===== src/rtl/osd_string_scheduler_pkg.sv =====
// osd_string_scheduler_pkg: shared FSM encoding and width/index helpers for the OSD string scheduler.
package osd_string_scheduler_pkg;

    typedef enum logic [2:0] {IDLE, ARB, WAIT_FS, FIRE, HOLD} state_t;

    function automatic int xw(input int frame_w);
        return $clog2(frame_w - 2) + 1;
    endfunction

    function automatic int yw(input int frame_h);
        return $clog2(frame_h - 2) + 1;
    endfunction

    // Index width that never collapses to zero bits.
    function automatic int idw(input int n);
        return n > 1 ? $clog2(n) : 1;
    endfunction

    function automatic int lsb(input int idx, input int w);
        return idx * w;
    endfunction

endpackage


===== src/rtl/osd_string_scheduler_if.sv =====
// osd_string_scheduler_if: requester, frame-timing and renderer-side signals of the OSD string scheduler.
interface osd_string_scheduler_if #(
    parameter int NREQ          = 4,
    parameter int STRING_LENGTH = 4,
    parameter int CHAR_ENCODING = 8,
    parameter int DATA_WIDTH    = 24,
    parameter int FRAME_W       = 640,
    parameter int FRAME_H       = 480
);
    localparam int SW = STRING_LENGTH * CHAR_ENCODING;
    localparam int CW = STRING_LENGTH * DATA_WIDTH;
    localparam int XW = osd_string_scheduler_pkg::xw(FRAME_W);
    localparam int YW = osd_string_scheduler_pkg::yw(FRAME_H);
    localparam int GW = osd_string_scheduler_pkg::idw(NREQ);

    logic [NREQ-1:0]    req_valid;
    logic [NREQ*SW-1:0] req_str;
    logic [NREQ*CW-1:0] req_color;
    logic [NREQ*XW-1:0] req_x;
    logic [NREQ*YW-1:0] req_y;
    logic [NREQ-1:0]    req_ack;
    logic               frame_start;
    logic               osd_busy;
    logic               read;
    logic [SW-1:0]      str;
    logic [CW-1:0]      str_color;
    logic [XW-1:0]      start_x;
    logic [YW-1:0]      start_y;
    logic [GW-1:0]      grant_id;
    logic               active;

    modport master (
        output req_valid, req_str, req_color, req_x, req_y, frame_start, osd_busy,
        input  req_ack, read, str, str_color, start_x, start_y, grant_id, active
    );

    modport slave (
        input  req_valid, req_str, req_color, req_x, req_y, frame_start, osd_busy,
        output req_ack, read, str, str_color, start_x, start_y, grant_id, active
    );

endinterface


===== src/rtl/osd_string_scheduler_rr_arbiter.sv =====
// osd_string_scheduler_rr_arbiter: combinational round-robin pick of the first request at or after ptr.
module osd_string_scheduler_rr_arbiter
    import osd_string_scheduler_pkg::*;
#(
    parameter int NREQ = 4,
    parameter int GW   = idw(NREQ)
) (
    input  logic [NREQ-1:0] req,
    input  logic [GW-1:0]   ptr,
    output logic [NREQ-1:0] gnt,
    output logic [GW-1:0]   idx,
    output logic            any
);

    logic [GW-1:0] j;

    always_comb begin
        gnt = '0;
        idx = '0;
        any = 1'b0;
        j   = '0;
        for (int i = 0; i < NREQ; i++) begin
            j = GW'((int'(ptr) + i) % NREQ);
            if (!any && req[j]) begin
                any    = 1'b1;
                idx    = j;
                gnt[j] = 1'b1;
            end
        end
    end

endmodule


===== src/rtl/osd_string_scheduler.sv =====
// osd_string_scheduler: round-robin sharing of one OSD string renderer, frame-aligned load and multi-frame hold.
module osd_string_scheduler
    import osd_string_scheduler_pkg::*;
#(
    parameter int NREQ          = 4,
    parameter int STRING_LENGTH = 4,
    parameter int CHAR_ENCODING = 8,
    parameter int DATA_WIDTH    = 24,
    parameter int FRAME_W       = 640,
    parameter int FRAME_H       = 480,
    parameter int HOLD_FRAMES   = 2
) (
    input logic                   sys_clk,
    input logic                   rstb,
    osd_string_scheduler_if.slave bus
);

    localparam int SW = STRING_LENGTH * CHAR_ENCODING;
    localparam int CW = STRING_LENGTH * DATA_WIDTH;
    localparam int XW = xw(FRAME_W);
    localparam int YW = yw(FRAME_H);
    localparam int GW = idw(NREQ);
    localparam int HW = idw(HOLD_FRAMES);

    state_t          state;
    logic [GW-1:0]   ptr;
    logic [HW-1:0]   hold;
    logic [NREQ-1:0] gnt;
    logic [GW-1:0]   win;
    logic            any;

    osd_string_scheduler_rr_arbiter #(.NREQ(NREQ)) u_arb (
        .req (bus.req_valid),
        .ptr (ptr),
        .gnt (gnt),
        .idx (win),
        .any (any)
    );

    // Shadow registers move only on the grant (ARB) and the load strobe (FIRE), so the renderer never sees a mid-frame change.
    always_ff @(posedge sys_clk or negedge rstb) begin
        if (!rstb) begin
            state         <= IDLE;
            ptr           <= '0;
            hold          <= '0;
            bus.req_ack   <= '0;
            bus.read      <= 1'b0;
            bus.active    <= 1'b0;
            bus.grant_id  <= '0;
            bus.str       <= '0;
            bus.str_color <= '0;
            bus.start_x   <= '0;
            bus.start_y   <= '0;
        end else begin
            bus.req_ack <= '0;
            bus.read    <= 1'b0;
            case (state)
                IDLE: if (|bus.req_valid) state <= ARB;
                ARB: begin
                    if (any) begin
                        bus.req_ack   <= gnt;
                        bus.grant_id  <= win;
                        bus.str       <= bus.req_str[lsb(int'(win), SW) +: SW];
                        bus.str_color <= bus.req_color[lsb(int'(win), CW) +: CW];
                        bus.start_x   <= bus.req_x[lsb(int'(win), XW) +: XW];
                        bus.start_y   <= bus.req_y[lsb(int'(win), YW) +: YW];
                        ptr           <= (win == GW'(NREQ - 1)) ? '0 : win + GW'(1);
                        state         <= WAIT_FS;
                    end else begin
                        state <= IDLE;
                    end
                end
                WAIT_FS: begin
                    if (bus.frame_start && !bus.osd_busy) begin
                        bus.read   <= 1'b1;
                        bus.active <= 1'b1;
                        hold       <= HW'(HOLD_FRAMES - 1);
                        state      <= FIRE;
                    end
                end
                FIRE: state <= HOLD;
                HOLD: begin
                    if (bus.frame_start) begin
                        if (hold != '0) hold <= hold - HW'(1);
                        else if (|bus.req_valid) state <= ARB;
                    end
                end
                default: state <= IDLE;
            endcase
        end
    end

endmodule


===== src/flat_wrapper.sv =====
// flat-port wrapper written by rule: the top's interface ports become plain ports
module osd_string_scheduler_flat import osd_string_scheduler_pkg::*;
#(
    parameter int NREQ          = 4,
    parameter int STRING_LENGTH = 4,
    parameter int CHAR_ENCODING = 8,
    parameter int DATA_WIDTH    = 24,
    parameter int FRAME_W       = 640,
    parameter int FRAME_H       = 480,
    parameter int HOLD_FRAMES   = 2
)
  (sys_clk, rstb, bus_req_valid, bus_req_str, bus_req_color, bus_req_x, bus_req_y, bus_frame_start, bus_osd_busy, bus_req_ack, bus_read, bus_str, bus_str_color, bus_start_x, bus_start_y, bus_grant_id, bus_active);
  osd_string_scheduler_if #(.NREQ(NREQ), .STRING_LENGTH(STRING_LENGTH), .CHAR_ENCODING(CHAR_ENCODING), .DATA_WIDTH(DATA_WIDTH), .FRAME_W(FRAME_W), .FRAME_H(FRAME_H)) bus_i ();
  input logic sys_clk;
  input logic rstb;
  input wire logic [$bits(bus_i.req_valid)-1:0] bus_req_valid;
  input wire logic [$bits(bus_i.req_str)-1:0] bus_req_str;
  input wire logic [$bits(bus_i.req_color)-1:0] bus_req_color;
  input wire logic [$bits(bus_i.req_x)-1:0] bus_req_x;
  input wire logic [$bits(bus_i.req_y)-1:0] bus_req_y;
  input wire logic [$bits(bus_i.frame_start)-1:0] bus_frame_start;
  input wire logic [$bits(bus_i.osd_busy)-1:0] bus_osd_busy;
  output wire logic [$bits(bus_i.req_ack)-1:0] bus_req_ack;
  output wire logic [$bits(bus_i.read)-1:0] bus_read;
  output wire logic [$bits(bus_i.str)-1:0] bus_str;
  output wire logic [$bits(bus_i.str_color)-1:0] bus_str_color;
  output wire logic [$bits(bus_i.start_x)-1:0] bus_start_x;
  output wire logic [$bits(bus_i.start_y)-1:0] bus_start_y;
  output wire logic [$bits(bus_i.grant_id)-1:0] bus_grant_id;
  output wire logic [$bits(bus_i.active)-1:0] bus_active;
  assign bus_i.req_valid = bus_req_valid;
  assign bus_i.req_str = bus_req_str;
  assign bus_i.req_color = bus_req_color;
  assign bus_i.req_x = bus_req_x;
  assign bus_i.req_y = bus_req_y;
  assign bus_i.frame_start = bus_frame_start;
  assign bus_i.osd_busy = bus_osd_busy;
  assign bus_req_ack = bus_i.req_ack;
  assign bus_read = bus_i.read;
  assign bus_str = bus_i.str;
  assign bus_str_color = bus_i.str_color;
  assign bus_start_x = bus_i.start_x;
  assign bus_start_y = bus_i.start_y;
  assign bus_grant_id = bus_i.grant_id;
  assign bus_active = bus_i.active;
  osd_string_scheduler #(.NREQ(NREQ), .STRING_LENGTH(STRING_LENGTH), .CHAR_ENCODING(CHAR_ENCODING), .DATA_WIDTH(DATA_WIDTH), .FRAME_W(FRAME_W), .FRAME_H(FRAME_H), .HOLD_FRAMES(HOLD_FRAMES)) u_core (.sys_clk(sys_clk), .rstb(rstb), .bus(bus_i));
endmodule

===== config.mk =====
export PLATFORM = ihp-sg13g2
export DESIGN_NAME = osd_string_scheduler_flat
export DESIGN_NICKNAME = d
export VERILOG_FILES = /design/src/rtl/osd_string_scheduler_pkg.sv /design/src/rtl/osd_string_scheduler_if.sv /design/src/rtl/osd_string_scheduler_rr_arbiter.sv /design/src/rtl/osd_string_scheduler.sv /design/src/flat_wrapper.sv
export SDC_FILE = /design/constraint.sdc
export NUM_CORES = 1
export LEC_CHECK = 0
export ABC_AREA = 1
export BUFFER_PORTS_ARGS = -buffer_cell sg13g2_buf_2
export CAP_MARGIN = 20
export CELL_PAD_IN_SITES_DETAIL_PLACEMENT = 0
export CELL_PAD_IN_SITES_GLOBAL_PLACEMENT = 2
export CORE_MARGIN = 20
export CORE_UTILIZATION = 25
export DETAILED_ROUTE_END_ITERATION = 12
export GPL_TIMING_DRIVEN = 0
export HOLD_SLACK_MARGIN = 0.15
export PLACE_DENSITY_LB_ADDON = 0.3
export SLEW_MARGIN = 15
export SYNTH_ARGS = -nofsm -noshare
export SYNTH_HDL_FRONTEND = slang
export SYNTH_SLANG_ARGS = --single-unit

===== constraint.sdc =====
create_clock -name sys_clk -period 1.7 [get_ports sys_clk]
set_clock_uncertainty 0.1 [all_clocks]
set_input_delay 0.255 -clock sys_clk [delete_from_list [all_inputs] [get_ports sys_clk]]
set_output_delay 0.255 -clock sys_clk [all_outputs]
set_load 0.02 [all_outputs]

==> results of run 1 <==
==> metrics by stage <==
stage                     utilization, %  setup TNS [ns]  worst slack (ns)
after global routing                45.8          -50.39            -0.447
after CTS                           44.8          -36.25            -0.320
final                               45.8          -38.72            -0.373
after floorplan                        -               0             0.109
after detailed placement            33.5         -195.97             -1.65
after global placement              32.3         -208.11             -1.28
==> state kept, by name (all words and copies together) (netlist names) <==
name                  count
u_core.bus.active         1
u_core.bus.grant_id       2
u_core.bus.read           1
u_core.bus.req_ack        4
u_core.bus.start_x       11
u_core.bus.start_y       10
u_core.bus.str           32
u_core.bus.str_color     96
u_core.hold               1
u_core.ptr                2
u_core.state              3
==> synthesized netlist by cell type (all sizes together) <==
master	number
a21o	2
a21oi	2
a221oi	2
a22oi	2
and3	1
buf	151
dfrbpq	163
inv	282
nand2	524
nand2b	280
nand3	480
nand3b	60
nand4	1
nor2	72
nor2b	3
nor3	7
o21ai	4
xnor2	1
xor2	1
==> kinds of logic after synthesis <==
logic type / count (synthesis)
compound gates: 12
flops: 163
simple gates: 1428
buf+inv: 433
xor+xnor: 2
==> layer usage <==
layer   wire length, um  share of wire, %  vias to the layer above
Metal5              679              0.55                        -
Metal4             2970               2.4                       34
Metal3            68000                55                      372
Metal2            51800                42                     8413
Metal1                -                 -                     9297
==> critical path, delay by kind of cell (launching register included) <==
kind,cells,cell delay [ns]
flops,1,0.18
simple gates,8,0.59
buf+inv,12,0.96
xor+xnor,1,0.11
==> cell type report <==
type | instances | area, um2
plain buffers | 143 | 3090
clock buffers | 49 | 2220
clock inverters | 3 | 16.3
fillers | 6166 | 54000
inverters | 282 | 1570
multi-input cells | 1442 | 13100
flip-flops and latches | 163 | 7990
repair buffers | 1368 | 17600
==> worst min-delay path by stage <==
| stage | startpoint | depth (start not counted) | to | slack (ns) |
|---|---|---|---|---|
| 3_5_place_dp | u_core.bus.active | 1 | u_core.bus.active | 0.18 |
| 5_1_grt | bus_req_str[48] | 7 | u_core.bus.str[16] | 0.15 |
| 4_1_cts | bus_req_color[330] | 6 | u_core.bus.str_color[42] | 0.15 |
| 6_report | u_core.bus.active | 1 | u_core.bus.active | 0.19 |
| 2_1_floorplan | u_core.hold | 2 | u_core.hold | 0.17 |
| 3_3_place_gp | u_core.bus.active | 1 | u_core.bus.active | 0.17 |
==> what timing repair did <==
action,CTS,global route
gates resized for setup,414,55
hold endpoints to repair,111,25
hold buffers,322,33
pin swaps,207,57
setup endpoints to repair,156,156
setup buffers,81,9
==> impl_metrics.yaml, run 1 <==
outcome:
  status: "finished, violations left"
  violations: "max-fanout violations, negative setup slack"
cts:
  cts_buffer_depth: 3
  clock_sinks: 163
  clkTransAtPathRegs_ns: 0.02
  h-tree-depth: 5
  clk_latency_ns: 0.31
  cts_buffers: 49
  cts_tree: "done"
  cts-root-buf: "buf_16"
route:
  drt_iter0_drc: 805
  drtPass1Iterations: 5
  wl_per_cell_um: 35.8
  route.detailed.drc: 0
  avgViaCountPerCell: 5.25
  vias: 18100
  routed_wl_um: 123000
  antenna_left: 0
timing:
  period_needed_ns: 2.07
  setup_viol: 155
  fin_crit_sh_pct: 122
  holdWs_ns: 0.186
  hold_violations: 0
  fin_ws_ns: -0.373
  tightest_slew_ns: 0.292
  slew_headroom_pct: 88.4
  max_freq_ghz: 0.482
  rsz0062_at_grt: "true"
  drv_fanout: 1
  drv_slew: 0
logic_synthesis:
  ys_seq_area_share_pct: 31.6
  synth-xor-area-share_pct: 0.115
  synth-seq-cells: 163
  synth_fp_nets: 2642
  synth_compound_area_share_pct: 0.517
  synth_mux_area_share_pct: 0
  ys_types: 31
  avgSynthCellArea_um2: 12.4
  synth_comb_area_leader: "simple AND/OR/NAND/NOR gates"
  synth_area_leaders: "dfrbpq_1 (32%), nand3_1 (17%), nand2_1 (14%)"
  yosys_warnings: 1
  netlist_area_um2: 25200
  yosys.area.top_type_share_pct: 31.6
  synthCells: 2038
  yosys.area.top_type: "dfrbpq_1"
  synthSimpleGateAreaFrac_pct: 50.3
worst_setup_path:
  critPathMostFrequentCell: "buf_16"
  path_cells: "buf_8 -> buf_16 -> buf_1 -> xor2_1 -> nand2_2 -> nand3_1 -> buf_4 -> nor3_2 -> nor2b_2 -> nand2_2 -> buf_16 -> buf_16 -> buf_16 -> buf_8 -> buf_16 -> buf_16 -> buf_16 -> buf_16 -> nand2b_1 -> nand3b_1 -> nand3_1"
  cp-end-kind: "register"
  required_ns: 1.78
  ff2ff_path_depth: 21
  crit_slowest_cell: "dfrbpq_1"
  crit_arrival_ns: 2.16
  crit_fanout: 8
  worstReg2RegEnd: "u_core.bus.str_color[78]"
  crit_path_start: "u_core.ptr[0]"
  endpoint: "u_core.bus.str_color[78]"
  path_class: "register to register"
  r2r_slack_ns: -0.37
  rr_startpoint: "u_core.ptr[0]"
  slowest_delay_ns: 0.18
  start_kind: "register"
placed_design:
  dp.cells: 2970
  placed_area_um2: 33400
  routabilityCongestion: 0.676
  dp_hpwl_um: 103000
  portBuffers: 760
flow_run:
  drv_cap: 0
global_routing:
  grt_use_total_pct: 12.2
  antenna_found_initial: 0
  grt_busiest_layer: "Metal3"
  gr-usage-metal4_pct: 0.444
  use_metal3_pct: 24.5
  grtUsagemetal2_pct: 23.6
  grt_pass1_wl_um: 167000
  overflow: 0
  grt_pass1_vias: 19700
  grt_max_degree: 17
floorplanning:
  start_util_pct: 25.4
  taps: 0
  core_area_um2: 99500
  die_h_um: 358
  num_rows: 83
  die_w_um: 358
  die-area_um2: 128000
  boundaryPins: 761
final_layout:
  final_cell_mix: "buf_2 (840), nand3_1 (480), nand2_1 (459)"
  fin_area_um2: 45600
  area_delta_synth_final_pct: 80.5
  drive_gt1_share_pct: 37.3
  final_common_cell: "buf_2"
  insertedDiodeCount: 0
  instances_no_fill: 3450
  fin_nets: 4053
min_path:
  min_path_type: "register to register"
Power of run 1 is not shown: default switching activity piles up to over one toggle a cycle in this logic, so the estimate is an artifact.
==> inputs of run 2 (changes only) <==
Settings changed: REMOVE_ABC_BUFFERS from default to 1.
==> run 2 against run 1 <==
Largest cell class unchanged. Via count down 0.68%. Fmax increased by 1.0%. The run still ends with max-fanout violations, negative setup slack unresolved. Flip-flop and latch count unchanged. Sequential share of layout area increased by 0.29 points. Final cell count up 0.26%. Design area fell by 1.6%. Register-to-register slack gained 0.02 ns. Setup slack better by 0.021 ns. Non-clock buffer count grew 9. Global-route usage shrank 1.5 points.
==> impl_metrics.yaml, run 2 (same netlist as run 1, synthesis figures left out) <==
outcome:
  status: "finished, violations left"
  violations: "max-fanout violations, negative setup slack"
timing:
  tightest_slew_ns: 0.293
  rsz0062_at_grt: "true"
  fin_ws_ns: -0.353
  drv_slew: 0
  slew_headroom_pct: 88.3
  drv_fanout: 1
  max_freq_ghz: 0.487
  setup_viol: 153
  fin_crit_sh_pct: 121
  period_needed_ns: 2.05
  hold_violations: 0
floorplanning:
  die_w_um: 358
  core_area_um2: 99500
  num_rows: 83
  taps: 0
  boundaryPins: 761
  die_h_um: 358
  die-area_um2: 128000
  start_util_pct: 25.4
placed_design:
  routabilityCongestion: 0.630
  portBuffers: 760
  dp_hpwl_um: 85800
final_layout:
  fin_util_pct: 45.1
  insertedDiodeCount: 0
  fin_nets: 4062
  final_cell_mix: "buf_2 (803), nand3_1 (480), nand2_1 (478)"
  drive_gt1_share_pct: 34.4
  largest_register_ffs: 96
  biggestRegsByFlops: "u_core.bus.str_color x96, u_core.bus.str x32, u_core.bus.start_x x11"
  area_delta_synth_final_pct: 77.6
  regMostFlops: "u_core.bus.str_color"
  final_common_cell: "buf_2"
cts:
  cts_buffer_depth: 3
  cts-root-buf: "buf_16"
  cts_buffers: 49
  clk_latency_ns: 0.31
  clkTransAtPathRegs_ns: 0.02
  h-tree-depth: 5
  cts_tree: "done"
  clock_sinks: 163
worst_setup_path:
  rr_startpoint: "u_core.ptr[0]"
  path_cells: "buf_8 -> buf_1 -> xor2_1 -> nand2_2 -> nand3_1 -> buf_1 -> nor3_2 -> nor2b_2 -> buf_8 -> nand2_2 -> buf_8 -> buf_1 -> buf_8 -> buf_8 -> buf_8 -> buf_8 -> nor2_2 -> nand3b_1 -> nand3_1"
  start_kind: "register"
  cp.depth: 19
  crit_family: "buffers and inverters"
  required_ns: 1.79
  endpoint: "u_core.bus.str_color[91]"
  ff2ff_path_depth: 19
  worstReg2RegEnd: "u_core.bus.str_color[91]"
  path_class: "register to register"
  crit_arrival_ns: 2.14
  crit_fanout: 6
  cp-end-kind: "register"
  crit_path_start: "u_core.ptr[0]"
  crit_slowest_cell: "dfrbpq_2"
  crit_buf_inv: 10
  critPathMostFrequentCell: "buf_8"
  slowest_delay_ns: 0.19
  r2r_slack_ns: -0.35
route:
  drt_iter0_drc: 845
  routed_wl_um: 110000
  drtPass1Iterations: 5
  vias: 18000
  antenna_left: 0
  route.detailed.drc: 0
  wl_per_cell_um: 31.8
  avgViaCountPerCell: 5.20
global_routing:
  grt_max_degree: 17
  antenna_found_initial: 1
  grt_use_total_pct: 10.8
  grt_pass1_vias: 18800
  grt_pass1_wl_um: 152000
  overflow: 0
min_path:
  min_path_type: "register to register"
flow_run:
  drv_cap: 0
-- run 2: worst min path at each step --
| stage | start | end | slack (ns) | cells past startpoint |
|---|---|---|---|---|
| after CTS | bus_req_color[31] | u_core.bus.str_color[31] | 0.15 | 7 |
| after global routing | bus_req_color[307] | u_core.bus.str_color[19] | 0.15 | 6 |
| after detailed placement | u_core.bus.active | u_core.bus.active | 0.18 | 1 |
| after floorplan | u_core.hold | u_core.hold | 0.17 | 2 |
| after global placement | u_core.bus.active | u_core.bus.active | 0.18 | 1 |
| final | u_core.bus.active | u_core.bus.active | 0.18 | 1 |
-- run 2: metrics by stage --
stage               setup slack (ns)  hold WS [ns]  cell area [um2]  TNS (ns)  std cells
finish                        -0.353         0.177            44800    -39.94       3459
CTS                           -0.346         0.150            42800    -40.13       3411
floorplan                      -6.06         0.175            22400   -885.70       1887
global placement              -11.95         0.175            29300  -1897.45       2647
detailed placement             -1.74         0.177            31200   -219.14       2906
global route                  -0.499         0.152            44800    -63.44       3459
-- run 2: layout make-up --
type	instances	area, um2
Multi-Input combinational cell	1442	13000
Sequential cell	163	7990
Clock buffer	49	2220
Timing Repair Buffer	1520	20000
Inverter	282	1600
Fill cell	6218	54700
Clock inverter	3	16.3
-- run 2: metal layers --
metal | track usage (%) | wire, um | part of all wire [%] | vias to the layer above
Metal1 | - | - | - | 9328
Metal5 | 0 | 21 | 0.019 | -
Metal4 | 0.345 | 3340 | 3.0 | 2
Metal2 | 24.3 | 53100 | 48 | 8258
Metal3 | 19.0 | 53500 | 49 | 404
-- run 2: repair_timing --
item                                    in CTS  in global routing
endpoints found under the hold margin      147                  0
gates cloned                                 0                  0
hold buffers                               431                  0
setup buffers                               26                 52
gates resized for setup                    390                178
pin swaps                                   11                 59
endpoints found under the setup margin     156                155
Power of run 2 is left out for the same reason.
==> inputs of run 3 (changes only) <==
Clock period 1.7 ns to 1.83 ns, I/O delays scaled along.
==> run 3 against run 2 <==
The flow still finishes with violations (max-fanout violations, negative setup slack). Via count fell by 1.1%. Die area unchanged. Final cell count down 2.3%. Core utilization fell by 0.44 points. Critical path depth down 1. Sequential share of layout area grew 0.18 points. Largest cell class unchanged. Design area fell by 0.98%. Count of clock-buffer cells in the layout unchanged. Critical path type unchanged.
==> impl_metrics.yaml, run 3 (same netlist as run 1, synthesis figures left out) <==
worst_setup_path:
  path_class: "register to register"
  crit_path_start: "u_core.ptr[0]"
  worstReg2RegEnd: "u_core.bus.str_color[44]"
  ff2ff_path_depth: 18
  rr_startpoint: "u_core.ptr[0]"
  cp-end-kind: "register"
  start_kind: "register"
  endpoint: "u_core.bus.str_color[44]"
  crit_arrival_ns: 2.09
  required_ns: 1.92
  r2r_slack_ns: -0.18
  crit_fanout: 8
placed_design:
  dp.cells: 2906
  portBuffers: 760
  routabilityCongestion: 0.630
  dp_hpwl_um: 85800
  place_ws_ns: -1.61
timing:
  slew_headroom_pct: 88.4
  period_needed_ns: 2.01
  hold_violations: 0
  drv_fanout: 1
  fin_ws_ns: -0.175
  holdWs_ns: 0.178
  rsz0062_at_grt: "true"
  fin_crit_sh_pct: 110
  tightest_slew_ns: 0.291
  drv_slew: 0
  max_freq_ghz: 0.499
  setup_viol: 148
cts:
  cts_tree: "done"
  clock_sinks: 163
  clkTransAtPathRegs_ns: 0.02
  clk_latency_ns: 0.31
  cts_buffer_depth: 3
  cts-root-buf: "buf_16"
  h-tree-depth: 5
  cts_buffers: 49
route:
  wl_per_cell_um: 32.3
  antenna_left: 0
  drt_iter0_drc: 747
  vias: 17800
  avgViaCountPerCell: 5.27
  routed_wl_um: 109000
  drtPass1Iterations: 5
  route.detailed.drc: 0
final_layout:
  fin_util_pct: 44.6
  multiInputGateArea_um2: 13100
  area_delta_synth_final_pct: 75.9
  regMostFlops: "u_core.bus.str_color"
  drive_gt1_share_pct: 36.1
  largest_register_ffs: 96
  instances_no_fill: 3381
  insertedDiodeCount: 0
  biggestRegsByFlops: "u_core.bus.str_color x96, u_core.bus.str x32, u_core.bus.start_x x11"
  final_common_cell: "buf_2"
  n_fill_cell: 6240
  fin_nets: 3984
  register_area_um2: 7990
  final_cell_mix: "buf_2 (803), nand3_1 (480), nand2_1 (457)"
floorplanning:
  die_h_um: 358
  die-area_um2: 128000
  boundaryPins: 761
  start_util_pct: 25.4
  num_rows: 83
  die_w_um: 358
  taps: 0
  core_area_um2: 99500
global_routing:
  grt_pass1_vias: 18500
  grt_pass1_wl_um: 151000
  grt_max_degree: 17
  antenna_found_initial: 1
  grt_use_total_pct: 10.8
  overflow: 0
flow_run:
  drv_cap: 0
min_path:
  min_path_type: "register to register"
outcome:
  violations: "max-fanout violations, negative setup slack"
  status: "finished, violations left"
run 3: cell count changes in the layout (fill, tap and decap cells not counted), sizes merged:
cell,previous run,this run
dlygate4sd3,431,350
buf,1138,1141
run 3: worst min path at each step:
stage | end | cells past startpoint | from | slack [ns]
floorplan | u_core.hold | 2 | u_core.hold | 0.17
global placement | u_core.bus.active | 1 | u_core.bus.active | 0.18
detailed placement | u_core.bus.active | 1 | u_core.bus.active | 0.18
CTS | u_core.bus.str_color[73] | 6 | bus_req_color[361] | 0.15
global route | u_core.bus.str_color[19] | 6 | bus_req_color[307] | 0.17
finish | u_core.bus.active | 1 | u_core.bus.active | 0.18
run 3: repair_timing:
action	4_1_cts	5_1_grt
hold endpoints to repair	122	4
setup buffers	47	43
endpoints found under the setup margin	156	153
hold buffers	346	4
pin swaps	34	67
gates resized for setup	500	149
run 3: area by class of cell:
class / count / area share [%]
Inverter: 282 / 3.61
Sequential cell: 163 / 18.0
Multi-Input combinational cell: 1442 / 29.5
Clock buffer: 49 / 5.01
Timing Repair Buffer: 1442 / 43.8
Clock inverter: 3 / 0.0368
run 3: worst max-delay path: stages, from the launching register on:
cell and delay (ns):
dfrbpq_2 0.19, buf_8 0.08, buf_1 0.08, xor2_1 0.13, nand2_2 0.10, nand3_1 0.08
buf_2 0.09, nor3_2 0.04, nor2b_2 0.08, buf_1 0.10, buf_8 0.08, buf_2 0.13
buf_4 0.15, buf_2 0.13, nand3_1 0.10, nand3_1 0.07, nand2_1 0.07, nand2_1 0.04
nand2_1 0.05
run 3: through the flow:
step                      instance area, um2  setup TNS (ns)
after global routing                   44400          -38.36
after CTS                              42700          -19.49
after global placement                 29300        -1859.16
final                                  44400          -17.87
after detailed placement               31200         -198.86
after floorplan                        22400         -865.42
run 3: routing by layer:
layer   wire, um  up-vias  GRT usage [%]  part of all wire [%]
Metal2     52200     8160           24.2                    48
Metal3     53600      475           19.0                    49
Metal5        39        -              0                 0.036
Metal4      3590        5          0.196                   3.3
Metal1         -     9161              -                     -
Power of run 3 is left out for the same reason.
